===== src/rtl/fb_draw_pkg.sv =====
// Shared constants, FSM state encoding and the round-robin
// winner search for the framebuffer draw arbiter.
package fb_draw_pkg;

  localparam int H_RES = 320;
  localparam int V_RES = 240;
  localparam int X_W   = 9;
  localparam int Y_W   = 8;
  localparam int C_W   = 3;

  localparam int MAX_CLIENTS = 8;
  localparam int IDX_W       = 4;

  typedef enum logic [0:0] {
    ARB   = 1'b0,
    CLEAR = 1'b1
  } drawState_t;

  // First set bit of elig at or after ptr, wrapping at n.
  function automatic logic rrSearch(
    input  logic [MAX_CLIENTS-1:0] elig,
    input  logic [IDX_W-1:0]       ptr,
    input  int                     n,
    output logic [IDX_W-1:0]       win
  );
    logic           found;
    logic [IDX_W:0] cand;
    found = 1'b0;
    win   = '0;
    for (int i = 0; i < MAX_CLIENTS; i++) begin
      cand = {1'b0, ptr} + (IDX_W+1)'(i);
      if (cand >= (IDX_W+1)'(n))
        cand = cand - (IDX_W+1)'(n);
      if (!found && i < n && elig[cand[IDX_W-2:0]]) begin
        found = 1'b1;
        win   = cand[IDX_W-1:0];
      end
    end
    return found;
  endfunction

endpackage


===== src/rtl/fb_clear_scan.sv =====
// Row-major x/y scan counter over an H_RES x V_RES area.
// start loads (0,0); enable steps one pixel; last flags the final pixel.
module fb_clear_scan #(
  parameter int H_RES = 320,
  parameter int V_RES = 240,
  parameter int X_W   = 9,
  parameter int Y_W   = 8
) (
  input  logic           clock,
  input  logic           resetn,
  input  logic           start,
  input  logic           enable,
  output logic [X_W-1:0] x,
  output logic [Y_W-1:0] y,
  output logic           last
);

  localparam logic [X_W-1:0] X_END = X_W'(H_RES - 1);
  localparam logic [Y_W-1:0] Y_END = Y_W'(V_RES - 1);

  logic xWrap;
  logic yWrap;

  assign xWrap = (x == X_END);
  assign yWrap = (y == Y_END);
  assign last  = xWrap && yWrap;

  // Scan position: restart on start, step row-major on enable.
  always_ff @(posedge clock or negedge resetn) begin
    if (!resetn) begin
      x <= '0;
      y <= '0;
    end else if (start) begin
      x <= '0;
      y <= '0;
    end else if (enable) begin
      if (xWrap) begin
        x <= '0;
        y <= yWrap ? '0 : y + Y_W'(1);
      end else begin
        x <= x + X_W'(1);
      end
    end
  end

endmodule


===== src/rtl/fb_draw_arbiter.sv =====
// Round-robin arbiter sharing the framebuffer write port between
// pixel producers, with a full-screen clear that pre-empts them.
module fb_draw_arbiter #(
  parameter int N_CLIENTS = 3,
  parameter int X_W       = 9,
  parameter int Y_W       = 8,
  parameter int C_W       = 3,
  parameter int H_RES     = 320,
  parameter int V_RES     = 240,
  parameter logic [C_W-1:0] CLEAR_COLOUR = '0
) (
  input  logic                     clock,
  input  logic                     resetn,
  input  logic [N_CLIENTS-1:0]     req,
  input  logic [N_CLIENTS*X_W-1:0] x_in,
  input  logic [N_CLIENTS*Y_W-1:0] y_in,
  input  logic [N_CLIENTS*C_W-1:0] colour_in,
  output logic [N_CLIENTS-1:0]     ack,
  input  logic                     clear_start,
  output logic                     busy,
  output logic                     plot,
  output logic [X_W-1:0]           x,
  output logic [Y_W-1:0]           y,
  output logic [C_W-1:0]           colour,
  output logic                     oob
);

  import fb_draw_pkg::*;

  localparam logic [0:0] ST_ARB   = ARB;
  localparam logic [0:0] ST_CLEAR = CLEAR;

  localparam logic [X_W-1:0] H_LIM = X_W'(H_RES);
  localparam logic [Y_W-1:0] V_LIM = Y_W'(V_RES);
  localparam logic [IDX_W-1:0] LAST_IDX = IDX_W'(N_CLIENTS - 1);

  logic [0:0]           state;
  logic [IDX_W-1:0]     rrPtr;
  logic [N_CLIENTS-1:0] ackR;
  logic                 plotR;
  logic                 oobR;
  logic [X_W-1:0]       xR;
  logic [Y_W-1:0]       yR;
  logic [C_W-1:0]       colourR;

  logic [MAX_CLIENTS-1:0] elig;
  logic                   found;
  logic [IDX_W-1:0]       winIdx;
  logic [IDX_W-1:0]       ptrNext;
  logic [N_CLIENTS-1:0]   winOneHot;
  logic [X_W-1:0]         xSel;
  logic [Y_W-1:0]         ySel;
  logic [C_W-1:0]         cSel;
  logic                   inRange;
  logic                   inArb;
  logic                   clearing;
  logic                   startClr;
  logic                   grant;

  logic [X_W-1:0] scanX;
  logic [Y_W-1:0] scanY;
  logic           scanLast;

  assign inArb    = (state == ST_ARB);
  assign clearing = (state == ST_CLEAR);
  assign startClr = inArb && clear_start;

  // Winner search and selection of the winning client's pixel.
  always_comb begin
    elig = '0;
    elig[N_CLIENTS-1:0] = req & ~ackR;
    winIdx  = '0;
    found   = rrSearch(elig, rrPtr, N_CLIENTS, winIdx);
    grant   = inArb && !clear_start && found;
    ptrNext = (winIdx == LAST_IDX) ? '0 : winIdx + IDX_W'(1);
    winOneHot = N_CLIENTS'(1) << winIdx;
    xSel = X_W'(x_in >> (int'(winIdx) * X_W));
    ySel = Y_W'(y_in >> (int'(winIdx) * Y_W));
    cSel = C_W'(colour_in >> (int'(winIdx) * C_W));
    inRange = (xSel < H_LIM) && (ySel < V_LIM);
  end

  fb_clear_scan #(
    .H_RES (H_RES),
    .V_RES (V_RES),
    .X_W   (X_W),
    .Y_W   (Y_W)
  ) uScan (
    .clock  (clock),
    .resetn (resetn),
    .start  (startClr),
    .enable (clearing),
    .x      (scanX),
    .y      (scanY),
    .last   (scanLast)
  );

  // Mode FSM and round-robin pointer; the pointer survives a clear.
  always_ff @(posedge clock or negedge resetn) begin
    if (!resetn) begin
      state <= ST_ARB;
      rrPtr <= '0;
    end else begin
      unique case (1'b1)
        inArb: begin
          if (clear_start)
            state <= ST_CLEAR;
          else if (found)
            rrPtr <= ptrNext;
        end
        clearing: begin
          if (scanLast)
            state <= ST_ARB;
        end
        default: state <= ST_ARB;
      endcase
    end
  end

  // Registered grant outputs: ack pulse, plot or oob, pixel data.
  always_ff @(posedge clock or negedge resetn) begin
    if (!resetn) begin
      ackR    <= '0;
      plotR   <= 1'b0;
      oobR    <= 1'b0;
      xR      <= '0;
      yR      <= '0;
      colourR <= '0;
    end else begin
      ackR  <= grant ? winOneHot : '0;
      plotR <= grant && inRange;
      oobR  <= grant && !inRange;
      if (grant) begin
        xR      <= xSel;
        yR      <= ySel;
        colourR <= cSel;
      end
    end
  end

  assign ack    = ackR;
  assign oob    = oobR;
  assign busy   = clearing;
  assign plot   = clearing | plotR;
  assign x      = clearing ? scanX : xR;
  assign y      = clearing ? scanY : yR;
  assign colour = clearing ? CLEAR_COLOUR : colourR;

endmodule

===== config.mk =====
export PLATFORM = asap7
export DESIGN_NAME = fb_draw_arbiter
export DESIGN_NICKNAME = d
export VERILOG_FILES = /design/src/rtl/fb_draw_pkg.sv /design/src/rtl/fb_clear_scan.sv /design/src/rtl/fb_draw_arbiter.sv
export SDC_FILE = /design/constraint.sdc
export NUM_CORES = 1
export LEC_CHECK = 0
export BUFFER_PORTS_ARGS = -buffer_cell BUFx3_ASAP7_75t_R
export CAP_MARGIN = 20
export CORE_UTILIZATION = 50
export CORNER = BC
export CTS_BUF_LIST = BUFx4_ASAP7_75t_R
export DETAILED_ROUTE_END_ITERATION = 6
export PLACE_DENSITY = 0.75
export SYNTH_ARGS = -nofsm -noshare
export SYNTH_HDL_FRONTEND = slang
export SYNTH_SLANG_ARGS = --single-unit

===== constraint.sdc =====
# times in ps, capacitances in fF
create_clock -name clock -period 260 [get_ports clock]
set_clock_uncertainty 5 [all_clocks]
set_input_delay 52 -clock clock [delete_from_list [all_inputs] [get_ports clock]]
set_output_delay 52 -clock clock [all_outputs]
set_load 10 [all_outputs]

==> run summary, run 1 <==
post_cts resized: 1
final setup violation count: 0
vias per inst: 6.68
vias: 3777
RR Endpoint: uScan.y[5]
Nets: 560
M3 wire length: 483 um
post-CTS setup buffers: 0
Critical Path Sink: x[4]
final worst slack: 9.52 ps
final wirelength: 1000 um
internal reg-to-reg setup slack: 17 ps
Initial Util: 51.4%
pwr dens: 6730 nW/um^2
vias in the first global route: 3662
total number of cells along the worst setup path: 4
Clock Sinks: 46
WHS: 13.2 ps
critical path endpoint category: primary output
Sum Neg Setup Slack: 0 ps
share of cells above drive strength 1: 43.4%
Max Slew Vio Count: 0
TritonCTS Buffers: 5
Power Total: 398 uW
Top Ports: 92
final core area utilization: 65.0%
Post-synth top flop: DFFASRHQNx1
M2 Wirelength: 361 um
Pleak: 36.9 nW
FMAX: 3.99 GHz
Core ar.: 90.8 sq um
required time of the critical path: 203 ps
slowest CP cell: DFFASRHQNx1
Crit Path Category: reg -> out
hpwl dp: 809 um
global route overflow: 0
async set-reset flop share out of synthesis: 100%
htree depth: 2
Die Y: 11.7 um
drt pass-1 iters: 4
maxcap violations: 0
status: finished, final reports clean
Arrival @ worst endpoint: 193 ps
Worst R2R Path Depth: 7
Crit path max-delay family: flip-flops
slew margin rel.: 65.9%
area delta synth->final: 26.5%
Yosys warnings: 1
CTS root buf: BUFx4
largest net degree at the start of global routing: 47
unrepaired setup endpoints after global routing: false
crit path cell chain: BUFx6f, NAND2x1, OA21x2, BUFx3
filler cell count: 533
Distinct cells, synth: 35
Crit Path Max Fanout: 35
Placer Congestion: 0.539
Final Hold Fails: 0
Worst Path Buf+Inv: 2
TritonCTS clock tree: built
R2R Path Start: uScan.x[2]
Mapped Cells: 358
clock tree buffer depth: 2
CP max stage delay: 54 ps
Peak supply drop: 2.55 mV
Die Wd: 11.7 um
CP Launch Type: flip-flop
Yosys reg bits: 46
Worst Setup SP: busy
Antenna diodes: 0
M4 WL post-DR: 114 um
cts hold-fix bufs: 0
WL/cell: 1.78 um
drt drc: 0
Avg Inst Size Synth: 0.130 sq um
Final Cycle Share: 96.3%
first-pass GRT wire length: 1670 um
sequential fraction of the synthesis area: 37.3%
fin crit period: 250 ps
Die ar.: 136 sq um
actual slew at the worst max-slew pin: 109 ps
row count: 35
Synth Cell Area: 46.7 sq um
Buffers on Ports: 91
Final ANT Viol Nets: 0
Placement Setup Slack: 15.9 ps
min-delay worst type: in -> async
top routing layer used: M5
Global Route Usage Sum: 9.28%
Initial DRC Count: 136
Reg clk slew, reported paths: 21 ps
latest clock arrival within the worst-skew pair: 44 ps
## worst min-delay path by stage
stage / from / endpoint / cells after the start
after CTS: resetn / uScan.x[3] / 1
after detailed placement: uScan.y[5] / uScan.y[5] / 1
final: resetn / uScan.x[3] / 1
after floorplan: resetn / ack[0] / 0
after global routing: resetn / uScan.x[3] / 1
after global placement: uScan.y[5] / uScan.y[5] / 1
## layer usage
layer  global-route usage, %  up-vias
M1                         -     1468
M2                      20.9     2005
M3                      18.6      243
M4                      3.25       61
M5                      2.66        0
M6                         0        0
M7                         0        -
## cell usage in the layout, fill, tap and decap left out, types with 15 or more instances in the layout
cell type      n
AO221x1       16
DFFASRHQNx1   46
INVx1         41
OA21x2        40
NAND2x1       26
TIEHIx1       46
AO21x1        36
AND2x2        33
AND3x1        15
BUFx3        105
## flip-flops by register name, indices dropped and copies added (netlist names)
signal   count
ack          3
oob          1
yR           8
uScan.y      8
xR           9
busy         1
uScan.x      9
plotR        1
colourR      3
rrPtr        3
## logic make-up (layout without fill, tap and decap cells)
kind of cell	after synthesis	after routing	synth area share [%]
compound gates	133	133	32.5
xor+xnor	2	2	0.687
buf+inv	65	157	7.83
flops	46	46	37.3
other cells	1	46	0.0936
simple gates	111	111	21.5
## worst reg2reg max path, stage delays in order (launching register included)
cell	delay, ps
DFFASRHQNx1	52
OR4x1	32
OR3x2	26
OR5x2	41
AND2x4	20
OR2x2	20
OR4x1	29
OAI21x1	7
## Yosys cell counts, types with 3 or more instances
library cell | number | area (sq um)
AOI21x1 | 8 | 0.933
OAI21x1 | 11 | 1.28
OA21x2 | 40 | 4.08
OA31x2 | 4 | 0.875
AO32x1 | 3 | 0.350
DFFASRHQNx1 | 46 | 17.4
AND2x2 | 33 | 2.89
INVx1 | 42 | 1.84
OR3x1 | 8 | 0.700
AND3x1 | 15 | 1.31
OA211x2 | 7 | 0.816
NAND2x1 | 26 | 2.27
AO221x1 | 16 | 2.33
AO21x1 | 36 | 3.15
NOR2x1 | 11 | 0.962
AND4x1 | 3 | 0.306
OR4x1 | 3 | 0.306
BUFx2 | 19 | 1.39
OR2x2 | 6 | 0.525
## power breakdown
group          switching (mW)  internal (mW)  leakage (nW)
logic                  0.0356         0.0435          31.2
clock network          0.0887         0.0599         0.571
registers                   0          0.170          5.04
## cell type report
| class | instances | area, sq um | area share (%) |
|---|---|---|---|
| clock inverter | 2 | 0.160 | 0.271 |
| clock buffer | 6 | 0.612 | 1.04 |
| tap | 70 | 2.04 | 3.46 |
| inverter | 43 | 1.91 | 3.23 |
| timing repair buffer | 106 | 9.33 | 15.8 |
| multi-input combinational | 246 | 25.6 | 43.3 |
| sequential | 46 | 17.4 | 29.5 |
| tie | 46 | 2.01 | 3.41 |
## stage by stage
| stage | std cells | area, sq um |
|---|---|---|
| 2_1_floorplan | 403 | 48.7 |
| 3_5_place_dp | 557 | 58.3 |
| 3_3_place_gp | 557 | 58.3 |
| 4_1_cts | 565 | 59.1 |
| 5_1_grt | 565 | 59.1 |
| 6_report | 565 | 59.1 |
Note: power is estimated with default switching activity, not from simulation.
==> run 2, diff against run 1 <==
--- a/config.mk
+++ b/config.mk
@@ -7,11 +7,11 @@
 export LEC_CHECK = 0
 export BUFFER_PORTS_ARGS = -buffer_cell BUFx3_ASAP7_75t_R
 export CAP_MARGIN = 20
-export CORE_UTILIZATION = 50
+export CORE_UTILIZATION = 35
 export CORNER = BC
 export CTS_BUF_LIST = BUFx4_ASAP7_75t_R
 export DETAILED_ROUTE_END_ITERATION = 6
-export PLACE_DENSITY = 0.75
+export PLACE_DENSITY = 0.56
 export SYNTH_ARGS = -nofsm -noshare
 export SYNTH_HDL_FRONTEND = slang
 export SYNTH_SLANG_ARGS = --single-unit
==> run 2 against run 1 <==
  * Global-route usage decreased by 1.8 points
  * Worst setup slack got worse by 3.2 ps
  * Non-clock buffer count increased by 2
  * Via count decreased by 1.1%
  * Largest cell class unchanged
  * Hold slack got worse by 4.4 ps
  * Clock power decreased by 3%
  * Utilization decreased by 19 points
  * Combinational power increased by 0.5%
  * Highest routed layer unchanged
==> run summary, run 2 (same netlist as run 1, synthesis figures left out) <==
post-route cell area: 59.7 sq um (+0.99%)
M4 WL post-DR: 87 um (-24%)
Max Slew Vio Count: 0 (unchanged)
drt pass-1 iters: 4 (unchanged)
fin crit period: 254 ps (+3.16 ps)
Sum Neg Setup Slack: 0 ps (unchanged)
global route overflow: 0 (unchanged)
actual slew at the worst max-slew pin: 130 ps (+21.0 ps)
Crit Path Max Fanout: 23 (-34%)
CTS root buf: BUFx4
crit path cell chain: BUFx6f, BUFx3, NAND2x1, OA21x2, BUFx3
Power Total: 395 uW (-0.67%)
CP Launch Type: flip-flop
Final ANT Viol Nets: 0 (unchanged)
Buffers on Ports: 91 (unchanged)
Pint: 279 uW (+1.8%)
Final Cycle Share: 97.6% (+1.2 points)
Placed Area: 58.8 sq um (+0.85%)
Die ar.: 184 sq um (+35%)
filler cell count: 738 (+38%)
clock share of power: 36.7% (-0.6 points)
Worst path most repeated cell: BUFx3
CP max stage delay: 44 ps (-10 ps)
TritonCTS clock tree: built
min-delay worst type: in -> async
clock tree buffer depth: 2 (unchanged)
Clock Sinks: 46 (unchanged)
latest clock arrival within the worst-skew pair: 43 ps (about the same)
RR Endpoint: xR[4]
Die Wd: 13.6 um (+16%)
TritonCTS Buffers: 5 (unchanged)
Crit Path Category: reg -> out
FMAX: 3.94 GHz (-1.2%)
Placer Congestion: 0.527 (-2.2%)
Antenna diodes: 0 (unchanged)
Core ar.: 130 sq um (+44%)
critical path endpoint category: primary output
register area: 17.4 sq um (unchanged)
Final Hold Fails: 0 (unchanged)
drt drc: 0 (unchanged)
Arrival @ worst endpoint: 197 ps (+3 ps)
required time of the critical path: 203 ps (about the same)
hpwl dp: 875 um (+8.2%)
Flop pwr share: 43.2% (+0.4 points)
commonest non-fill, non-tap cells in the layout: BUFx3, DFFASRHQNx1, TIEHIx1
internal reg-to-reg setup slack: 14 ps (-3 ps)
slew margin rel.: 59.4% (-6.6 points)
status: finished, final reports clean
Comb power frac: 20.1% (+0.2 points)
WL/cell: 1.87 um (+5.2%)
final setup violation count: 0 (unchanged)
Reg clk slew, reported paths: 18 ps (-3 ps)
Peak supply drop: 1.98 mV (-22%)
htree depth: 2 (unchanged)
area delta synth->final: 27.7%
most common cell after layout, fill and taps aside: BUFx3
Nets: 562 (+0.36%)
vias: 3735 (-1.1%)
unrepaired setup endpoints after global routing: false
pwr dens: 6620 nW/um^2 (-1.6%)
share of cells above drive strength 1: 43.5% (+0.11 points)
row count: 42 (+20%)
Worst Path Buf+Inv: 3 (+1)
final core area utilization: 45.7% (-19 points)
Worst R2R Path Depth: 7 (unchanged)
Die Y: 13.6 um (+16%)
vias in the first global route: 3597 (-1.8%)
Sw Share: 29.5% (-1.7 points)
Crit path max-delay family: buffers and inverters
vias per inst: 6.44 (-3.7%)
Pleak: 37.2 nW (+0.89%)
Net Sw Power: 117 uW (-6.2%)
final wirelength: 1080 um (+8.0%)
Top Ports: 92 (unchanged)
Global Route Usage Sum: 7.45% (-1.8 points)
Largest regs: uScan.x: 9 flops, xR: 9 flops
Initial Util: 35.8% (-16 points)
area of the multi-input gates: 25.6 sq um (unchanged)
M2 Wirelength: 438 um (+21%)
first-pass GRT wire length: 1740 um (+4.4%)
Initial DRC Count: 118 (-13%)
M3 wire length: 512 um (+6.0%)
R2R Path Start: rrPtr[0]
largest net degree at the start of global routing: 47 (unchanged)
slowest CP cell: DFFASRHQNx1
maxcap violations: 0 (unchanged)
run 2: changes by cell type in the layout (fill, tap and decap cells not counted), sizes merged:
cell	delta
BUF	+3
INV	-2
run 2: layout make-up:
cell class / count / area share, %
clock buffer: 7 / 1.20
multi-input combinational: 246 / 42.9
tie: 46 / 3.37
timing repair buffer: 108 / 16.0
inverter: 43 / 3.20
tap: 84 / 4.11
sequential: 46 / 29.2
run 2: worst max path at each step:
stage                     startpoint          to  slack (ps)  depth (start not counted)
after CTS                       busy        y[5]           7                          5
after global placement        req[0]       xR[4]          16                          8
after detailed placement      req[0]       xR[4]          16                          8
final                           busy        y[5]           6                          5
after floorplan           uScan.x[0]  uScan.y[5]           6                          8
after global routing            busy        y[7]           1                          5
run 2: stage by stage:
step | std cells | setup WS, ps | hold WS [ps]
final | 580 | 6.36 | 8.83
after global routing | 580 | 1.45 | 19.5
after CTS | 580 | 7.25 | 20.2
after detailed placement | 572 | 15.6 | 38.0
after global placement | 572 | 15.5 | 38.1
after floorplan | 403 | 5.92 | 30.1
run 2: repair_timing:
| action | in CTS | in global routing |
|---|---|---|
| setup buffers | 1 | 0 |
| gates resized for setup | 1 | 0 |
| endpoints found under the setup margin | 11 | 0 |
| hold buffers | 0 | 0 |
| endpoints found under the hold margin | 0 | 0 |
run 2: layer usage:
metal	global-route usage (%)	part of all wire [%]
M7	0	0
M6	0	0
M5	2.33	4.2
M4	2.52	8.0
M3	14.6	47
M2	17.0	40
run 2: worst register-to-register path, stage by stage, from the launching register on:
cell         delay, ps
DFFASRHQNx1         58
AO221x1             32
OAI21x1              9
AO32x1              36
AND2x2              22
AND2x2              27
AO221x1             28
OA21x2              17
run 2: power by group through the flow:
stage	clock network [mW]	registers [mW]	logic, mW
6_report	0.145	0.171	0.0795
4_1_cts	0.150	0.170	0.0798
3_3_place_gp	0	0.176	0.0796
3_5_place_dp	0	0.176	0.0797
5_1_grt	0.157	0.170	0.0834
2_1_floorplan	0	0.176	0.0411
==> run 3, diff against run 2 <==
--- a/config.mk
+++ b/config.mk
@@ -5,13 +5,14 @@
 export SDC_FILE = /design/constraint.sdc
 export NUM_CORES = 1
 export LEC_CHECK = 0
+export ABC_AREA = 1
 export BUFFER_PORTS_ARGS = -buffer_cell BUFx3_ASAP7_75t_R
 export CAP_MARGIN = 20
 export CORE_UTILIZATION = 35
 export CORNER = BC
 export CTS_BUF_LIST = BUFx4_ASAP7_75t_R
 export DETAILED_ROUTE_END_ITERATION = 6
-export PLACE_DENSITY = 0.56
+export PLACE_DENSITY = 0.55
 export SYNTH_ARGS = -nofsm -noshare
 export SYNTH_HDL_FRONTEND = slang
 export SYNTH_SLANG_ARGS = --single-unit
==> run 3 against run 2 <==
  * The flow now finishes with violations (negative setup slack)
  * Flip-flop and latch count unchanged
  * Utilization up 3.3 points
  * Register-to-register slack got worse by 35 ps
  * Design area up 19%
  * Total power rose to 2.8 times the previous value
  * Area after synthesis rose by 12%
  * Clock-buffer cell count fell by 2
  * Non-clock buffer count grew 55
  * Worst setup slack lost 27 ps
  * Die area up 10%
  * Clock power down 12%
  * Largest cell class unchanged
  * Combinational power increased to 8.4 times the previous value
==> run summary, run 3 <==
Crit path max-delay family: compound AO/OA/AOI/OAI gates
CP max stage delay: 56 ps (+12 ps)
share of the synthesized area in the top cell type: 33.4% (-4.0 points)
CP Launch Type: flip-flop
area leader, netlist: DFFASRHQNx1
Max Slew Vio Count: 0 (unchanged)
drt drc: 0 (unchanged)
final wirelength: 1190 um (+9.8%)
actual slew at the worst max-slew pin: 115 ps (-14.6 ps)
Synth Cell Area: 52.3 sq um (+12%)
area of the multi-input gates: 30.0 sq um (+17%)
Peak supply drop: 3.02 mV (+52%)
cell with the most instances after synthesis: INVx1
share of cells above drive strength 1: 37.0% (-6.6 points)
CTS root buf: BUFx4
WL/cell: 1.72 um (-7.9%)
global route overflow: 0 (unchanged)
M2 Wirelength: 480 um (+9.6%)
vias: 4172 (+12%)
min-delay worst type: in -> async
Core ar.: 144 sq um (+11%)
unrepaired setup endpoints after global routing: true
required time of the critical path: 284 ps (+81 ps)
Top Ports: 92 (unchanged)
M3 wire length: 564 um (+10%)
critical path endpoint category: flip-flop
Yosys warnings: 1 (unchanged)
grt M3 use: 14.9% (+0.26 points)
Yosys reg bits: 46 (unchanged)
Mapped Cells: 412 (+15%)
Worst Path Buf+Inv: 5 (+2)
fin crit period: 281 ps (+27.4 ps)
area delta synth->final: 35.6%
Antenna diodes: 0 (unchanged)
Commonest cells post-synth: INVx1, AO21x1, DFFASRHQNx1, NOR2x1, AOI21x1
Die Wd: 14.2 um (+4.9%)
Die ar.: 202 sq um (+10%)
Die Y: 14.2 um (+4.9%)
htree depth: 2 (unchanged)
Buffers on Ports: 91 (unchanged)
Largest regs: uScan.x: 9 flops, xR: 9 flops
Pleak: 45.1 nW (+21%)
Crit Path Max Fanout: 5 (-78%)
final worst slack: -21.1 ps (-27.4 ps)
Final Hold Fails: 0 (unchanged)
Comb power frac: 61.2% (+41 points)
Placer Congestion: 0.535 (+1.5%)
first-pass GRT wire length: 1940 um (+11%)
clock share of power: 11.7% (-25 points)
Net Sw Power: 479 uW (+310%)
Global Route Usage Sum: 7.54% (+0.095 points)
Power Total: 1.09 mW (+180%)
slew margin rel.: 63.9% (+4.6 points)
TritonCTS clock tree: built
largest net degree at the start of global routing: 47 (unchanged)
Post-synth top flop: DFFASRHQNx1
Initial DRC Count: 106 (-10%)
latest clock arrival within the worst-skew pair: 42 ps (about the same)
pwr dens: 15400 nW/um^2 (+130%)
most common cell after layout, fill and taps aside: BUFx3
sequential fraction of the synthesis area: 33.4% (-4.0 points)
hpwl dp: 971 um (+11%)
Avg Inst Size Synth: 0.127 sq um (-2.8%)
async set-reset flop share out of synthesis: 100% (unchanged)
main area contributors after synthesis: DFFASRHQNx1, AOI21x1, AO21x1
commonest non-fill, non-tap cells in the layout: BUFx3, INVx1, AO21x1, DFFASRHQNx1, TIEHIx1
row count: 44 (+4.8%)
WHS: 14.9 ps (+6.05 ps)
GR Layer Usage M4: 2.97% (+0.45 points)
Reg clk slew, reported paths: 19 ps (about the same)
final setup violation count: 23 (+23)
filler cell count: 811 (+9.9%)
maxcap violations: 0 (unchanged)
M4 WL post-DR: 107 um (+23%)
Nets: 670 (+19%)
Arrival @ worst endpoint: 305 ps (+109 ps)
drt pass-1 iters: 4 (unchanged)
vias per inst: 6.04 (-6.2%)
Clock Sinks: 46 (unchanged)
Sw Share: 43.8% (+14 points)
FMAX: 3.56 GHz (-9.8%)
Final ANT Viol Nets: 0 (unchanged)
TritonCTS Buffers: 5 (unchanged)
Flop pwr share: 27.1% (-16 points)
Placement Setup Slack: -16.5 ps (-32.1 ps)
M2 Track Usage GR: 17.2% (+0.17 points)
register area: 17.4 sq um (unchanged)
crit path cell chain: BUFx3, NAND2x2, INVx2, OAI21x1, OAI21x1, AOI21x1, BUFx3, OAI21x1, OAI21x1, OAI21x1, BUFx6f, NOR2x1, AOI21x1, AOI21x1, INVx1, AOI21x1
Pint: 615 uW (+120%)
Initial Util: 36.2% (+0.40 points)
Final Cycle Share: 108% (+11 points)
status: finished, violations left
slowest CP cell: DFFASRHQNx1
Worst path most repeated cell: OAI21x1
Crit Path Category: reg -> reg
failing checks: negative setup slack
vias in the first global route: 4177 (+16%)
Distinct cells, synth: 33 (-5.7%)
clock tree buffer depth: 2 (unchanged)
grt peak-use layer: M2
==> run 3: final cells by class <==
class,count,share of cell area [%]
tap,88,3.62
clock inverter,1,0.0823
tie,46,2.84
sequential,46,24.6
timing repair buffer,163,21.8
multi-input combinational,284,42.4
clock buffer,5,0.720
inverter,58,3.95
==> run 3: layer usage <==
metal | up-vias | share of wire [%]
M1 | 1689 | -
M2 | 2219 | 40
M3 | 219 | 47
M4 | 45 | 9.0
M5 | 0 | 3.0
M6 | 0 | 0
M7 | - | 0
==> run 3: timing repair <==
item	CTS	global route
setup buffers	1	5
setup endpoints to repair	29	24
cloned	4	0
resized for setup	15	8
hold buffers	0	0
pin swaps	3	14
==> run 3: power by group through the flow <==
stage	clock network, mW	registers [mW]	logic, mW
final	0.127	0.297	0.669
after global placement	0	0.303	0.639
after floorplan	0	0.298	0.496
after detailed placement	0	0.303	0.640
after global routing	0.138	0.299	0.698
after CTS	0.131	0.297	0.651
==> run 3: worst paths after layout <==
check	startpoint	cells past startpoint	slack, ps	endpoint
max	rrPtr[3]	16	-21	oob
min	resetn	1	15	uScan.y[7]
max reg2reg	rrPtr[3]	16	-21	oob
min reg2reg	xR[2]	1	37	xR[2]
max in group asynchronous	resetn	1	205	uScan.x[2]
min in group clock	x_in[20]	3	15	xR[2]
==> run 3: cells by family after synthesis <==
| family | count (synthesis) | synth area share, % |
|---|---|---|
| AOI/OAI and AO/OA | 129 | 27.0 |
| xor gates and xnor gates | 7 | 2.23 |
| buffers and inverters | 81 | 9.48 |
| DFF | 46 | 33.4 |
| other | 1 | 0.0837 |
| and+or+nand+nor | 148 | 27.9 |
==> run 3: stage by stage <==
step	area [sq um]	cells	TNS, ps	utilization (%)
6_report	70.9	691	-329	49.1
5_1_grt	70.9	691	-559	49.1
4_1_cts	70.0	686	-301	48.5
3_5_place_dp	68.8	675	-305	47.6
3_3_place_gp	68.8	675	-307	47.6
2_1_floorplan	54.7	457	-41.6	-
